--- config.mk ---
export PLATFORM = asap7
export DESIGN_NAME = led_request_arbiter
export DESIGN_NICKNAME = d
export VERILOG_FILES = /design/src/rtl/led_request_arbiter.sv
export SDC_FILE = /design/constraint.sdc
export NUM_CORES = 1
export LEC_CHECK = 0
export BUFFER_PORTS_ARGS = -buffer_cell BUFx2_ASAP7_75t_R
export CORE_ASPECT_RATIO = 1.5
export CORE_MARGIN = 1.5
export CORE_UTILIZATION = 30
export CORNER = BC
export DETAILED_ROUTE_END_ITERATION = 6
export GPL_ROUTABILITY_DRIVEN = 0
export MAX_ROUTING_LAYER = M5
export PLACE_DENSITY_LB_ADDON = 0.25
export SLEW_MARGIN = 5
export SYNTH_ARGS = -nofsm -noshare
export SYNTH_HDL_FRONTEND = slang
export SYNTH_SLANG_ARGS = --single-unit
--- constraint.sdc ---
# times in ps, capacitances in fF
create_clock -name clk_i -period 570 [get_ports clk_i]
set_input_delay 85.5 -clock clk_i [delete_from_list [all_inputs] [get_ports clk_i]]
set_output_delay 85.5 -clock clk_i [all_outputs]
set_load 1 [all_outputs]
--- src/rtl/led_request_arbiter.sv ---
// Fixed-priority LED bank arbiter with minimum hold time and blink.
// Optional idle heartbeat on bit 0: define LED_ARB_HEARTBEAT_EN.
module led_request_arbiter #(
  parameter int LED_WIDTH   = 8,
  parameter int NUM_REQ     = 4,
  parameter int TICK_DIV    = 125000,
  parameter int HOLD_TICKS  = 100,
  parameter int BLINK_TICKS = 250
) (
  input  logic                         clk_i,
  input  logic                         rst_i,
  input  logic [NUM_REQ-1:0]           req_i,
  input  logic [NUM_REQ*LED_WIDTH-1:0] pattern_i,
  input  logic [NUM_REQ-1:0]           blink_i,
  output logic [LED_WIDTH-1:0]         led_val_o,
  output logic [NUM_REQ-1:0]           grant_o,
  output logic                         busy_o
);

  localparam int TW = $clog2(TICK_DIV);
  localparam int HW = $clog2(HOLD_TICKS + 1);
  localparam int BW = $clog2(BLINK_TICKS + 1);

  typedef enum logic {IDLE, OWNED} state_t;

  state_t               state;
  logic [TW-1:0]        tick_cnt;
  logic [HW-1:0]        hold_cnt;
  logic [BW-1:0]        blink_cnt;
  logic                 phase;
  logic [LED_WIDTH-1:0] pat_q;
  logic                 blink_q;
  logic [LED_WIDTH-1:0] idle_val;

  logic                 tick;
  logic [NUM_REQ-1:0]   pick;
  logic                 own_req;
  logic                 hi_req;
  logic                 hold_done;
  logic                 rearb;
  logic                 grab;

  function automatic logic [LED_WIDTH-1:0] pat_sel(
    input logic [NUM_REQ-1:0]           oh,
    input logic [NUM_REQ*LED_WIDTH-1:0] p
  );
    pat_sel = '0;
    for (int k = 0; k < NUM_REQ; k++)
      if (oh[k]) pat_sel |= p[k*LED_WIDTH +: LED_WIDTH];
  endfunction

  assign tick    = (tick_cnt == TW'(TICK_DIV - 1));
  assign pick    = req_i & (~req_i + NUM_REQ'(1));
  assign own_req = |(req_i & grant_o);
  assign hi_req  = |(req_i & (grant_o - NUM_REQ'(1)));

  // Hold expires on the tick that takes the count to zero.
  assign hold_done = (hold_cnt == '0) ||
                     (hold_cnt == HW'(1) && tick);
  assign rearb = (state == OWNED) && hold_done &&
                 (!own_req || hi_req);
  assign grab  = (|req_i) && (state == IDLE || rearb);

`ifdef LED_ARB_HEARTBEAT_EN
  localparam int HBW = $clog2(2 * BLINK_TICKS + 1);
  logic [HBW-1:0] hb_cnt;
  logic           hb_bit;
  assign idle_val = LED_WIDTH'(hb_bit);
`else
  assign idle_val = '0;
`endif

  always_ff @(posedge clk_i) begin
    if (rst_i) begin
      state     <= IDLE;
      tick_cnt  <= '0;
      hold_cnt  <= '0;
      blink_cnt <= '0;
      phase     <= 1'b0;
      pat_q     <= '0;
      blink_q   <= 1'b0;
      grant_o   <= '0;
      busy_o    <= 1'b0;
      led_val_o <= '0;
`ifdef LED_ARB_HEARTBEAT_EN
      hb_cnt    <= '0;
      hb_bit    <= 1'b0;
`endif
    end else begin
      tick_cnt  <= tick ? '0 : tick_cnt + TW'(1);
      led_val_o <= (state == OWNED) ?
                   (phase ? pat_q : '0) : idle_val;
      if (grab) begin
        state     <= OWNED;
        grant_o   <= pick;
        busy_o    <= 1'b1;
        pat_q     <= pat_sel(pick, pattern_i);
        blink_q   <= |(blink_i & pick);
        hold_cnt  <= HW'(HOLD_TICKS);
        blink_cnt <= '0;
        phase     <= 1'b1;
      end else if (rearb) begin
        state   <= IDLE;
        grant_o <= '0;
        busy_o  <= 1'b0;
`ifdef LED_ARB_HEARTBEAT_EN
        hb_cnt  <= '0;
        hb_bit  <= 1'b0;
`endif
      end else if (state == OWNED) begin
        if (own_req) begin
          pat_q   <= pat_sel(grant_o, pattern_i);
          blink_q <= |(blink_i & grant_o);
        end
        if (tick && hold_cnt != '0)
          hold_cnt <= hold_cnt - HW'(1);
        if (!blink_q) begin
          phase     <= 1'b1;
          blink_cnt <= '0;
        end else if (tick) begin
          if (blink_cnt == BW'(BLINK_TICKS - 1)) begin
            blink_cnt <= '0;
            phase     <= ~phase;
          end else begin
            blink_cnt <= blink_cnt + BW'(1);
          end
        end
      end else begin
`ifdef LED_ARB_HEARTBEAT_EN
        if (tick) begin
          if (hb_cnt == HBW'(2 * BLINK_TICKS - 1)) begin
            hb_cnt <= '0;
            hb_bit <= ~hb_bit;
          end else begin
            hb_cnt <= hb_cnt + HBW'(1);
          end
        end
`endif
      end
    end
  end

endmodule

* Word-level counts from Yosys, hierarchy flattened
Cells that the tools add are included.
W data, S select, Z words.
** Storage, ports and cells
- Register bits after elaboration :: 55
- Logic and storage cells :: 119
** Cells by class
- Reduce and logical (&&, ||, !) cells :: 28
- Bitwise logic cells :: 15
- Eq/ne operators :: 7
- Muxes and demuxes :: 54
- Add/subtract/negate cells :: 5
** Operators with widths (count)
- $mux W8 :: 36
- $or A8 B8 Y8 :: 6
- $mux W7 :: 4
- $and A4 B4 Y4 :: 5
- $reduce_or A4 Y1 :: 5
- $add A17 B1 Y17 const B :: 1
- $eq A17 B17 Y1 const B :: 1
- $mux W1 :: 12
- $reduce_and A3 Y1 :: 4
- $add A8 B1 Y8 const B :: 1
- $eq A8 B8 Y1 const B :: 1
- $mux W4 :: 2
- $reduce_bool A2 Y1 :: 4
- $eq A7 B1 Y1 const B :: 1
- $logic_not A7 Y1 :: 1
- $reduce_bool A7 Y1 :: 1
- $sub A7 B1 Y7 const B :: 1
- $ne A3 B1 Y1 const B :: 2
- $logic_and A1 B1 Y1 :: 5
- $add A4 B1 Y4 const B :: 1
- $ne A2 B1 Y1 const B :: 2
- $not A4 Y4 :: 1
- $reduce_and A4 Y1 :: 1
- $reduce_or A2 Y1 :: 2
- other kinds (5) :: 9

* Logic depth before layout (Yosys ltp)
Gate-level depths: netlist (run 1).
- Depth after elaboration :: 29
- Gate-level depth with buffers :: 9
- Gate-level depth less buffers :: 6

* Worst setup path before layout (run 1)
Ideal clock, no wire load.
- Kind :: in2reg
- From :: input port req_i[1]
- To :: register blink_cnt[2]
- Stages on the path :: 7
- Required time :: 554.6 ps
- Data arrival time :: 232.0 ps
- Path slack :: 322.6 ps
- Setup time :: 15.4 ps
- Cells stage by stage :: AO22x1 -> OA222x2 -> AO221x1 -> BUFx3 -> AO22x2 -> BUFx6f -> AND4x1
** On the way
- Cells in the longest elaborated chain, start to end :: 8
- Elaborated cells between the ends (all ways) :: 13
- Classes of those cells :: 3 x bitwise; 10 x reduce/logical
** Ends and longest elaborated chain
- start: declaration :: RTL line 12 : input logic [NUM_REQ-1:0] req_i,
- $and A4 B4 Y4 :: RTL line 54 : assign own_req = |(req_i & grant_o);
- $reduce_or A4 Y1 :: RTL line 54
- $logic_not A1 Y1 :: RTL line 61 : (!own_req || hi_req);
- $logic_or A1 B1 Y1 :: RTL line 61
- $logic_and A1 B1 Y1 :: RTL line 60 : assign rearb = (state == OWNED) && hold_done &&
- $logic_or A1 B1 Y1 :: RTL line 62 : assign grab = (|req_i) && (state == IDLE || rearb);
- $logic_and A1 B1 Y1 :: RTL line 62
- $reduce_or A2 Y1 (no line)
- end signal: assignment :: RTL line 125 : blink_cnt <= blink_cnt + BW'(1);
- end: declaration :: RTL line 29 : logic [BW-1:0] blink_cnt;
Several ways; a longest one is shown, not always the timed one.
A chain may end at the register's enable or synchronous reset.

* Worst setup path after layout (run 1)
- From :: register tick_cnt[0]
- To :: register blink_cnt[6]
** On the way
- Cells in the longest elaborated chain, start to end :: 8
- Elaborated cells between the ends (all ways) :: 11
- Classes of those cells :: 2 x eq/ne; 1 x bitwise; 8 x reduce/logical
** Ends and longest elaborated chain
- start: declaration :: RTL line 27 : logic [TW-1:0] tick_cnt;
- start signal: assignment :: RTL line 90 : tick_cnt <= tick ? '0 : tick_cnt + TW'(1);
- $eq A17 B17 Y1 * :: RTL line 52 : assign tick = (tick_cnt == TW'(TICK_DIV - 1));
- $logic_and A1 B1 Y1 :: RTL line 59 : (hold_cnt == HW'(1) && tick);
- $logic_or A1 B1 Y1 :: RTL line 58 : assign hold_done = (hold_cnt == '0) ||
- $logic_and A1 B1 Y1 (2 in a row) :: RTL line 60
- $logic_or A1 B1 Y1 :: RTL line 62
- $logic_and A1 B1 Y1 :: RTL line 62
- $reduce_or A2 Y1 (no line)
Mark *: on every way between the ends. The rest lies on a longest branch, timed or not.

==> flow_summary.toml, run 1 <==
[clocking]
cts_tree = "built"
htree_num_levels = 2
cts.root.buffer_cell = "BUFx4"
clock_latency_ps = 49
hold_buffers = 0
clockBufferDepth = 2
path_clk_slew_ps = 29
cts_resized = 0
cts_setup_buffers = 0
cts_buffers = 5
cts_sinks = 55

[logic_synthesis]
synthArstFlopShare_pct = 0
syn-cell-area_sq_um = 49.4
syn-num-nets = 438
yosysWarnings = 1
postSynthCellCount = 396
synth-seq-cells = 55
synthDistinctLibCells = 35
avgSynthCellArea_sq_um = 0.125
yosysSeqAreaShare_pct = 32.5
ys.flop_type = "DFFHQNx1"

[cells_and_area]
areaGrowthSynthToFinish_pct = 12.9
final_cell_mix = "DFFHQNx1, BUFx2, NAND2x1, INVx1, AND2x2"
num_antenna_cells = 0
final_common_cell = "DFFHQNx1"
final_core_util_pct = 34.8
drive_above_1_share_pct = 30.3
stdcell_area_sq_um = 55.8
nets = 476

[grt]
grt_use_total_pct = 6.79
grt_pass1_wl_microns = 1730
grt_start_max_net_pins = 32
grt_pass1_vias = 3594
grt_overflow_total = 0

[setup_path]
path_cells = "OR3x1 > OR5x1 > AO21x1 > AO221x1 > AO22x2 > OA211x2"
cp-start-kind = "flop"
crit_path_max_fanout = 18
arrival_ps = 349
cp_slowest_cell = "AO221x1"
end_kind = "flop"
slowest_delay_ps = 63
cp.required_ps = 616
crit_type = "reg -> reg"

[power_and_ir_drop]
finalPower_w = 0.000308
vdd_drop_max_uv = 1320
powerDensity_nw_per_um2 = 5520
cellLeakagePower_nw = 32.1

[floorplan]
die_w_microns = 13.5
start_util_pct = 30.8
fp.dieH_microns = 18.7
ios = 55
num_rows = 57
core-area_sq_um = 160
dieArea_sq_um = 252

[sta]
rsz0062_at_grt = "false"
fin_skew_ps = 6.51
fin_crit_ps = 303
finalHoldViolations = 0
worst_pin_slew_ps = 148
setup_viol = 0
finalCritPeriodShare_pct = 53.1
slew_viol_final = 0
tns_ps = 0
max_freq_mhz = 3300
max-slew-margin-rel_pct = 53.8

[place]
placed_area_sq_um = 54.7
dp_hpwl_microns = 844
io_buffers = 54

[detailed_routing]
dr_wl_m3_microns = 578
wl_m2_microns = 418
drc = 0
first_iter_violations = 112
wl_m4_microns = 61
postRouteWirelength_microns = 1110
vias_per_cell = 6.84
ant_nets = 0
num_vias = 3754
detail_route.first_pass.iterations = 4
avgRoutedWirePerCell_microns = 2.02

[status]
status = "complete, no violations"

[job]
cap_violations = 0

[min_path]
worstHoldPathType = "reg -> reg"
-- area by class of cell --
| type | instances | area [sq um] |
|---|---|---|
| clock buffers | 5 | 0.510 |
| clock inverters | 3 | 0.554 |
| fillers | 783 | 105 |
| inverters | 36 | 1.57 |
| multi-input cells | 282 | 29.8 |
| flip-flops and latches | 55 | 16.0 |
| well taps | 114 | 3.32 |
| repair buffers | 54 | 3.94 |
-- final timing paths --
path,depth (start not counted),slack [ps],from,to
worst max-delay path,6,267,tick_cnt[0],blink_cnt[6]
worst min-delay path,1,37,pat_q[7],led_val_o[7]
worst max register to register,6,267,tick_cnt[0],blink_cnt[6]
worst min register to register,1,37,pat_q[7],led_val_o[7]
-- synthesized netlist by cell type (2+ instances only) --
cell / count / share of area [%]
AND5x1: 5 / 1.2
AO32x1: 4 / 0.94
OA211x2: 19 / 4.5
BUFx3: 3 / 0.53
OR4x1: 7 / 1.4
OA31x2: 2 / 0.89
DFFHQNx1: 55 / 32
NOR3x1: 2 / 0.65
AO221x1: 20 / 5.9
AND2x2: 26 / 4.6
OA21x2: 8 / 1.7
AND4x1: 11 / 2.3
OR2x2: 6 / 1.1
OR3x1: 12 / 2.1
AOI21x1: 6 / 1.4
AO22x1: 11 / 2.9
BUFx6f: 3 / 0.89
AO21x1: 18 / 3.2
NOR2x1: 20 / 3.5
NAND2x1: 50 / 8.9
INVx1: 36 / 3.2
BUFx2: 17 / 2.5
XNOR2x2: 3 / 0.97
OR5x1: 5 / 1.2
OAI21x1: 13 / 3.1
NAND3x1: 3 / 0.97
AND3x1: 23 / 4.1
-- critical path: cells and delay by family (launching register included) --
family	cells	cell delay (ps)
AOI/OAI and AO/OA	4	167
DFF	1	57
and+or+nand+nor	2	73
-- metrics by stage --
stage                     hold slack (ps)  worst slack, ps  instances
after detailed placement             38.5              218        541
final                                36.8              267        549
after global placement               38.3              222        541
after CTS                            36.9              271        549
after global routing                 37.9              261        549
after floorplan                      37.5              323        396
-- cells by family (layout without fill, tap and decap cells) --
family / count (synthesis) / in the layout / share of synthesized area, %
AOI/OAI and AO/OA: 106 / 106 / 26.5
xor gates and xnor gates: 5 / 5 / 1.65
DFF: 55 / 55 / 32.5
and+or+nand+nor: 171 / 171 / 32.3
buffers and inverters: 59 / 98 / 7.12
-- where the power goes --
group / switching, W / leakage (nW) / internal, W
Clock: 0.0000557 / 0.659 / 0.0000267
Combinational: 0.0000346 / 22.4 / 0.0000318
Sequential: 0.00000667 / 8.97 / 0.000152
Total: 0.0000970 / 32.1 / 0.000211
-- metal layers --
metal  share of wire, %  global-route usage, %
M7                    0                      -
M6                    0                      -
M5                  4.7                   1.58
M2                   38                   10.7
M3                   52                   11.6
M4                  5.5                   1.29
-- registers in the layout (all words and copies together), names as in the netlist --
name / flops
pat_q: 8
blink_q: 1
state: 1
hold_cnt: 7
tick_cnt: 17
phase: 1
grant_o: 4
blink_cnt: 8
led_val_o: 8
(Power assumes the default switching activity.)
==> run 2, diff against run 1 <==
Clock period 570 ps to 245 ps, I/O delays scaled along.
==> run 2 against run 1 <==
  * Sequential power grew 130%
  * Non-clock buffer count grew 29
  * Hold slack lost 20 ps
  * Clock skew shrank 3.4 ps
  * Clock-buffer cell count grew 1
  * Wire length grew 2.3%
  * Clock power grew to 2.6 times the previous value
  * Final cell count grew 4.9%
  * Core utilization grew 1.5 points
  * First-iteration DRC count grew 23%
  * Worst setup slack lost 260 ps
  * Sequential cell count is the same
  * Critical path type unchanged
  * Largest cell class unchanged
  * Highest routed layer unchanged
==> flow_summary.toml, run 2 (synthesis gave the netlist of run 1 again) <==
[status]
status = "complete, no violations"

[clocking]
hold_buffers = 0
cts_setup_buffers = 0
cts_buffers = 5
clock_latency_ps = 45
cts_sinks = 55
cts.root.buffer_cell = "BUFx4"
htree_num_levels = 2
cts_resized = 0
cts_tree = "built"
path_clk_slew_ps = 22
clockBufferDepth = 2

[sta]
finalHoldViolations = 0
finalCritPeriodShare_pct = 96.1
worst_pin_slew_ps = 103
setup_viol = 0
slew_viol_final = 0
max-slew-margin-rel_pct = 68.0
fin_crit_ps = 235
max_freq_mhz = 4250
fin_skew_ps = 3.09
rsz0062_at_grt = "false"
tns_ps = 0

[cells_and_area]
nets = 505
drive_above_1_share_pct = 34.4
final_common_cell = "DFFHQNx1"
regMostFlops = "tick_cnt"
largest_reg_flops = 17
num_antenna_cells = 0
final_cell_mix = "DFFHQNx1, BUFx2, NAND2x1, INVx1, BUFx3"
areaGrowthSynthToFinish_pct = 18.0

[setup_path]
regToRegEndpoint = "blink_cnt[3]"
cp.required_ps = 282
crit_type = "reg -> reg"
slowest_delay_ps = 41
cp_slowest_cell = "DFFHQNx1"
end_kind = "flop"
arrival_ps = 272
path_cells = "OR3x1 > OR5x1 > AO21x1 > AO221x1 > BUFx3 > NAND2x1 > AND4x1"
reg2reg_slack_ps = 10
rr_startpoint = "tick_cnt[1]"
cp-start-kind = "flop"
r2r_cells = 7
crit_path_max_fanout = 12

[min_path]
worstHoldEndpoint = "state"
hold_depth = 3
hp-start = "rst_i"
worstHoldPathType = "in -> reg"

[place]
io_buffers = 54
dp_hpwl_microns = 893

[detailed_routing]
wl_m4_microns = 84
wl_m2_microns = 392
avgRoutedWirePerCell_microns = 1.97
num_vias = 3832
drc = 0
dr_wl_m3_microns = 610
ant_nets = 0
vias_per_cell = 6.65
detail_route.first_pass.iterations = 4
first_iter_violations = 138
postRouteWirelength_microns = 1140

[floorplan]
dieArea_sq_um = 252
die_w_microns = 13.5
core-area_sq_um = 160
fp.dieH_microns = 18.7
start_util_pct = 30.8
num_rows = 57
ios = 55

[grt]
grt_overflow_total = 0
grt_use_total_pct = 7.11
grt_start_max_net_pins = 23
grt_pass1_vias = 3725
grt_pass1_wl_microns = 1820

[power_and_ir_drop]
cellLeakagePower_nw = 35.4
vdd_drop_max_uv = 3440
finalPower_w = 0.000747
powerDensity_nw_per_um2 = 12800

[job]
cap_violations = 0
## run 2: cell count changes in the layout (fill, tap and decap cells not counted)
cell,change
CKINVDCx6p67,-1
BUFx6f,+1
INVx5,-2
BUFx24,+1
BUFx3,+28
## run 2: area by class of cell
type | instances | area (sq um)
fillers | 822 | 102
well taps | 114 | 3.32
repair buffers | 83 | 6.53
multi-input cells | 282 | 29.8
inverters | 36 | 1.57
clock buffers | 6 | 0.948
flip-flops and latches | 55 | 16.0
## run 2: metrics by stage
stage,worst slack [ps],area (sq um),hold WS [ps],utilization (%),cells
2_1_floorplan,3.02,49.4,37.5,-,396
3_3_place_gp,11.4,57.3,38.3,35.7,570
3_5_place_dp,8.77,57.3,38.9,35.7,570
4_1_cts,10.5,58.2,15.9,36.3,576
5_1_grt,2.42,58.2,17.6,36.3,576
6_report,9.64,58.2,17.2,36.3,576
## run 2: worst max-delay path, delay by kind of cell, from the launching register on
kind,cells,cell delay [ps]
buffers and inverters,1,30
AND/OR/NAND/NOR,4,98
flip-flops,1,41
AO/OA/AOI/OAI,2,57
## run 2: per-layer routing
layer	track usage, %	vias up	share of wire (%)
M7	-	-	0
M6	-	0	0
M5	1.50	0	4.2
M4	1.47	43	7.4
M3	12.4	188	54
M2	10.9	2042	35
M1	-	1559	-
## run 2: worst max path at each step
stage	from	end	slack, ps	cells after the start
after floorplan	tick_cnt[1]	tick_cnt[16]	3	6
after global placement	tick_cnt[2]	blink_cnt[5]	11	7
after detailed placement	tick_cnt[1]	blink_cnt[4]	9	7
after CTS	tick_cnt[1]	blink_cnt[3]	11	7
after global routing	grant_o[1]	blink_cnt[0]	2	7
final	tick_cnt[1]	blink_cnt[3]	10	7
## run 2: where the power goes
part	internal [W]	total, W	leakage [nW]	switching [W]
registers	0.000354	0.000366	8.97	0.0000115
clock network	0.000104	0.000211	0.837	0.000107
logic	0.0000831	0.000170	25.6	0.0000873
total	0.000541	0.000747	35.4	0.000206
==> run 3, diff against run 2 <==
Settings changed: CORE_MARGIN 1.5 to default, CORE_UTILIZATION 30 to 45.
==> run 3 against run 2 <==
  * Critical endpoint unchanged
  * Hold slack worse by 7.5 ps
  * Highest routed layer unchanged
  * Global-route usage increased by 3.1 points
  * Worst setup slack gained 0.24 ps
  * Die area shrank 38%
  * Combinational power about the same
==> flow_summary.toml, run 3 (synthesis gave the netlist of run 1 again) <==
[power_and_ir_drop]
finalPower_w = 0.000712
powerDensity_nw_per_um2 = 12300
cellLeakagePower_nw = 35.5
vdd_drop_max_uv = 4310

[grt]
grt_start_max_net_pins = 24
grt_pass1_wl_microns = 1640
global_route.usage.m2_pct = 16.8
use_m4_pct = 1.71
grt_use_total_pct = 10.2
grt_overflow_total = 0
grt_busiest_layer = "M2"
grt_pass1_vias = 3680
m3_usage_pct = 16.7

[detailed_routing]
vias_per_cell = 6.83
num_vias = 3830
drc = 0
detail_route.first_pass.iterations = 4
first_iter_violations = 90
avgRoutedWirePerCell_microns = 1.77
ant_nets = 0
postRouteWirelength_microns = 992

[clocking]
cts_setup_buffers = 0
cts_tree = "built"
cts.root.buffer_cell = "BUFx4"
cts_resized = 0
clockBufferDepth = 2
cts_buffers = 5
cts_sinks = 55
htree_num_levels = 2
path_clk_slew_ps = 25
hold_buffers = 0
clock_latency_ps = 45

[place]
io_buffers = 54
dp_hpwl_microns = 769
placed_area_sq_um = 56.9
dp_slack_ps = 8.45

[floorplan]
core-area_sq_um = 108
dieArea_sq_um = 157
num_rows = 47
fp.dieH_microns = 14.8
start_util_pct = 45.9
die_w_microns = 10.6
ios = 55

[cells_and_area]
num_antenna_cells = 0
final_cell_mix = "DFFHQNx1, BUFx2, NAND2x1, INVx1, BUFx3"
stdcell_area_sq_um = 57.7
drive_above_1_share_pct = 35.1
largest_reg_flops = 17
fillers = 597
nets = 508
areaGrowthSynthToFinish_pct = 16.9
regMostFlops = "tick_cnt"

[setup_path]
end_kind = "flop"
crit_type = "reg -> reg"
cp-start-kind = "flop"
cp.required_ps = 281
crit_path_max_fanout = 13
arrival_ps = 271

[status]
status = "complete, no violations"

[sta]
max-slew-margin-rel_pct = 67.9
finalHoldViolations = 0
finalCritPeriodShare_pct = 96.0
fin_crit_ps = 235
max_freq_mhz = 4250
fin_skew_ps = 4.16
holdWs_ps = 9.66
setup_ws_ps = 9.88
setup_viol = 0
worst_pin_slew_ps = 103
rsz0062_at_grt = "false"
slew_viol_final = 0
tns_ps = 0

[job]
cap_violations = 0

[min_path]
worstHoldPathType = "in -> reg"
## run 3: per-stage QoR
step           instances  util [%]
3_5_place_dp         553      52.9
5_1_grt              561      53.7
3_3_place_gp         553      52.9
2_1_floorplan        396         -
4_1_cts              561      53.7
6_report             561      53.7
## run 3: critical path, cell delays in order (launching register included)
cell and delay [ps]:
DFFHQNx1 41, OR3x1 24, OR5x1 37, AO21x1 20, AO221x1 36, BUFx3 29
NAND2x1 13, AND4x1 23
## run 3: routing by layer
| metal | wire [microns] | up-vias | share of wire [%] |
|---|---|---|---|
| M1 | - | 1566 | - |
| M4 | 65 | 39 | 6.6 |
| M2 | 360 | 2045 | 36 |
| M7 | 0 | - | 0 |
| M5 | 42 | 0 | 4.2 |
| M6 | 0 | 0 | 0 |
| M3 | 524 | 180 | 53 |
## run 3: layout make-up
cell class,count,area [sq um],area share (%)
tap,94,2.74,4.75
timing repair buffer,86,6.74,11.7
sequential,55,16.0,27.8
clock inverter,1,0.102,0.177
clock buffer,7,0.700,1.21
inverter,36,1.57,2.73
multi-input combinational,282,29.8,51.7
## run 3: final timing paths
path	startpoint	endpoint	slack, ps	depth (start not counted)
worst min register to register	pat_q[2]	led_val_o[2]	37	1
worst max-delay path	tick_cnt[1]	blink_cnt[3]	10	7
worst max register to register	tick_cnt[1]	blink_cnt[3]	10	7
worst min-delay path	rst_i	state	10	2
## run 3: power breakdown
| group | switching (W) | internal (W) | leakage (nW) | total (W) |
|---|---|---|---|---|
| Sequential | 0.0000103 | 0.000354 | 8.97 | 0.000365 |
| Clock | 0.000109 | 0.0000679 | 0.593 | 0.000177 |
| Combinational | 0.0000877 | 0.0000833 | 25.9 | 0.000171 |
| Total | 0.000207 | 0.000505 | 35.5 | 0.000712 |
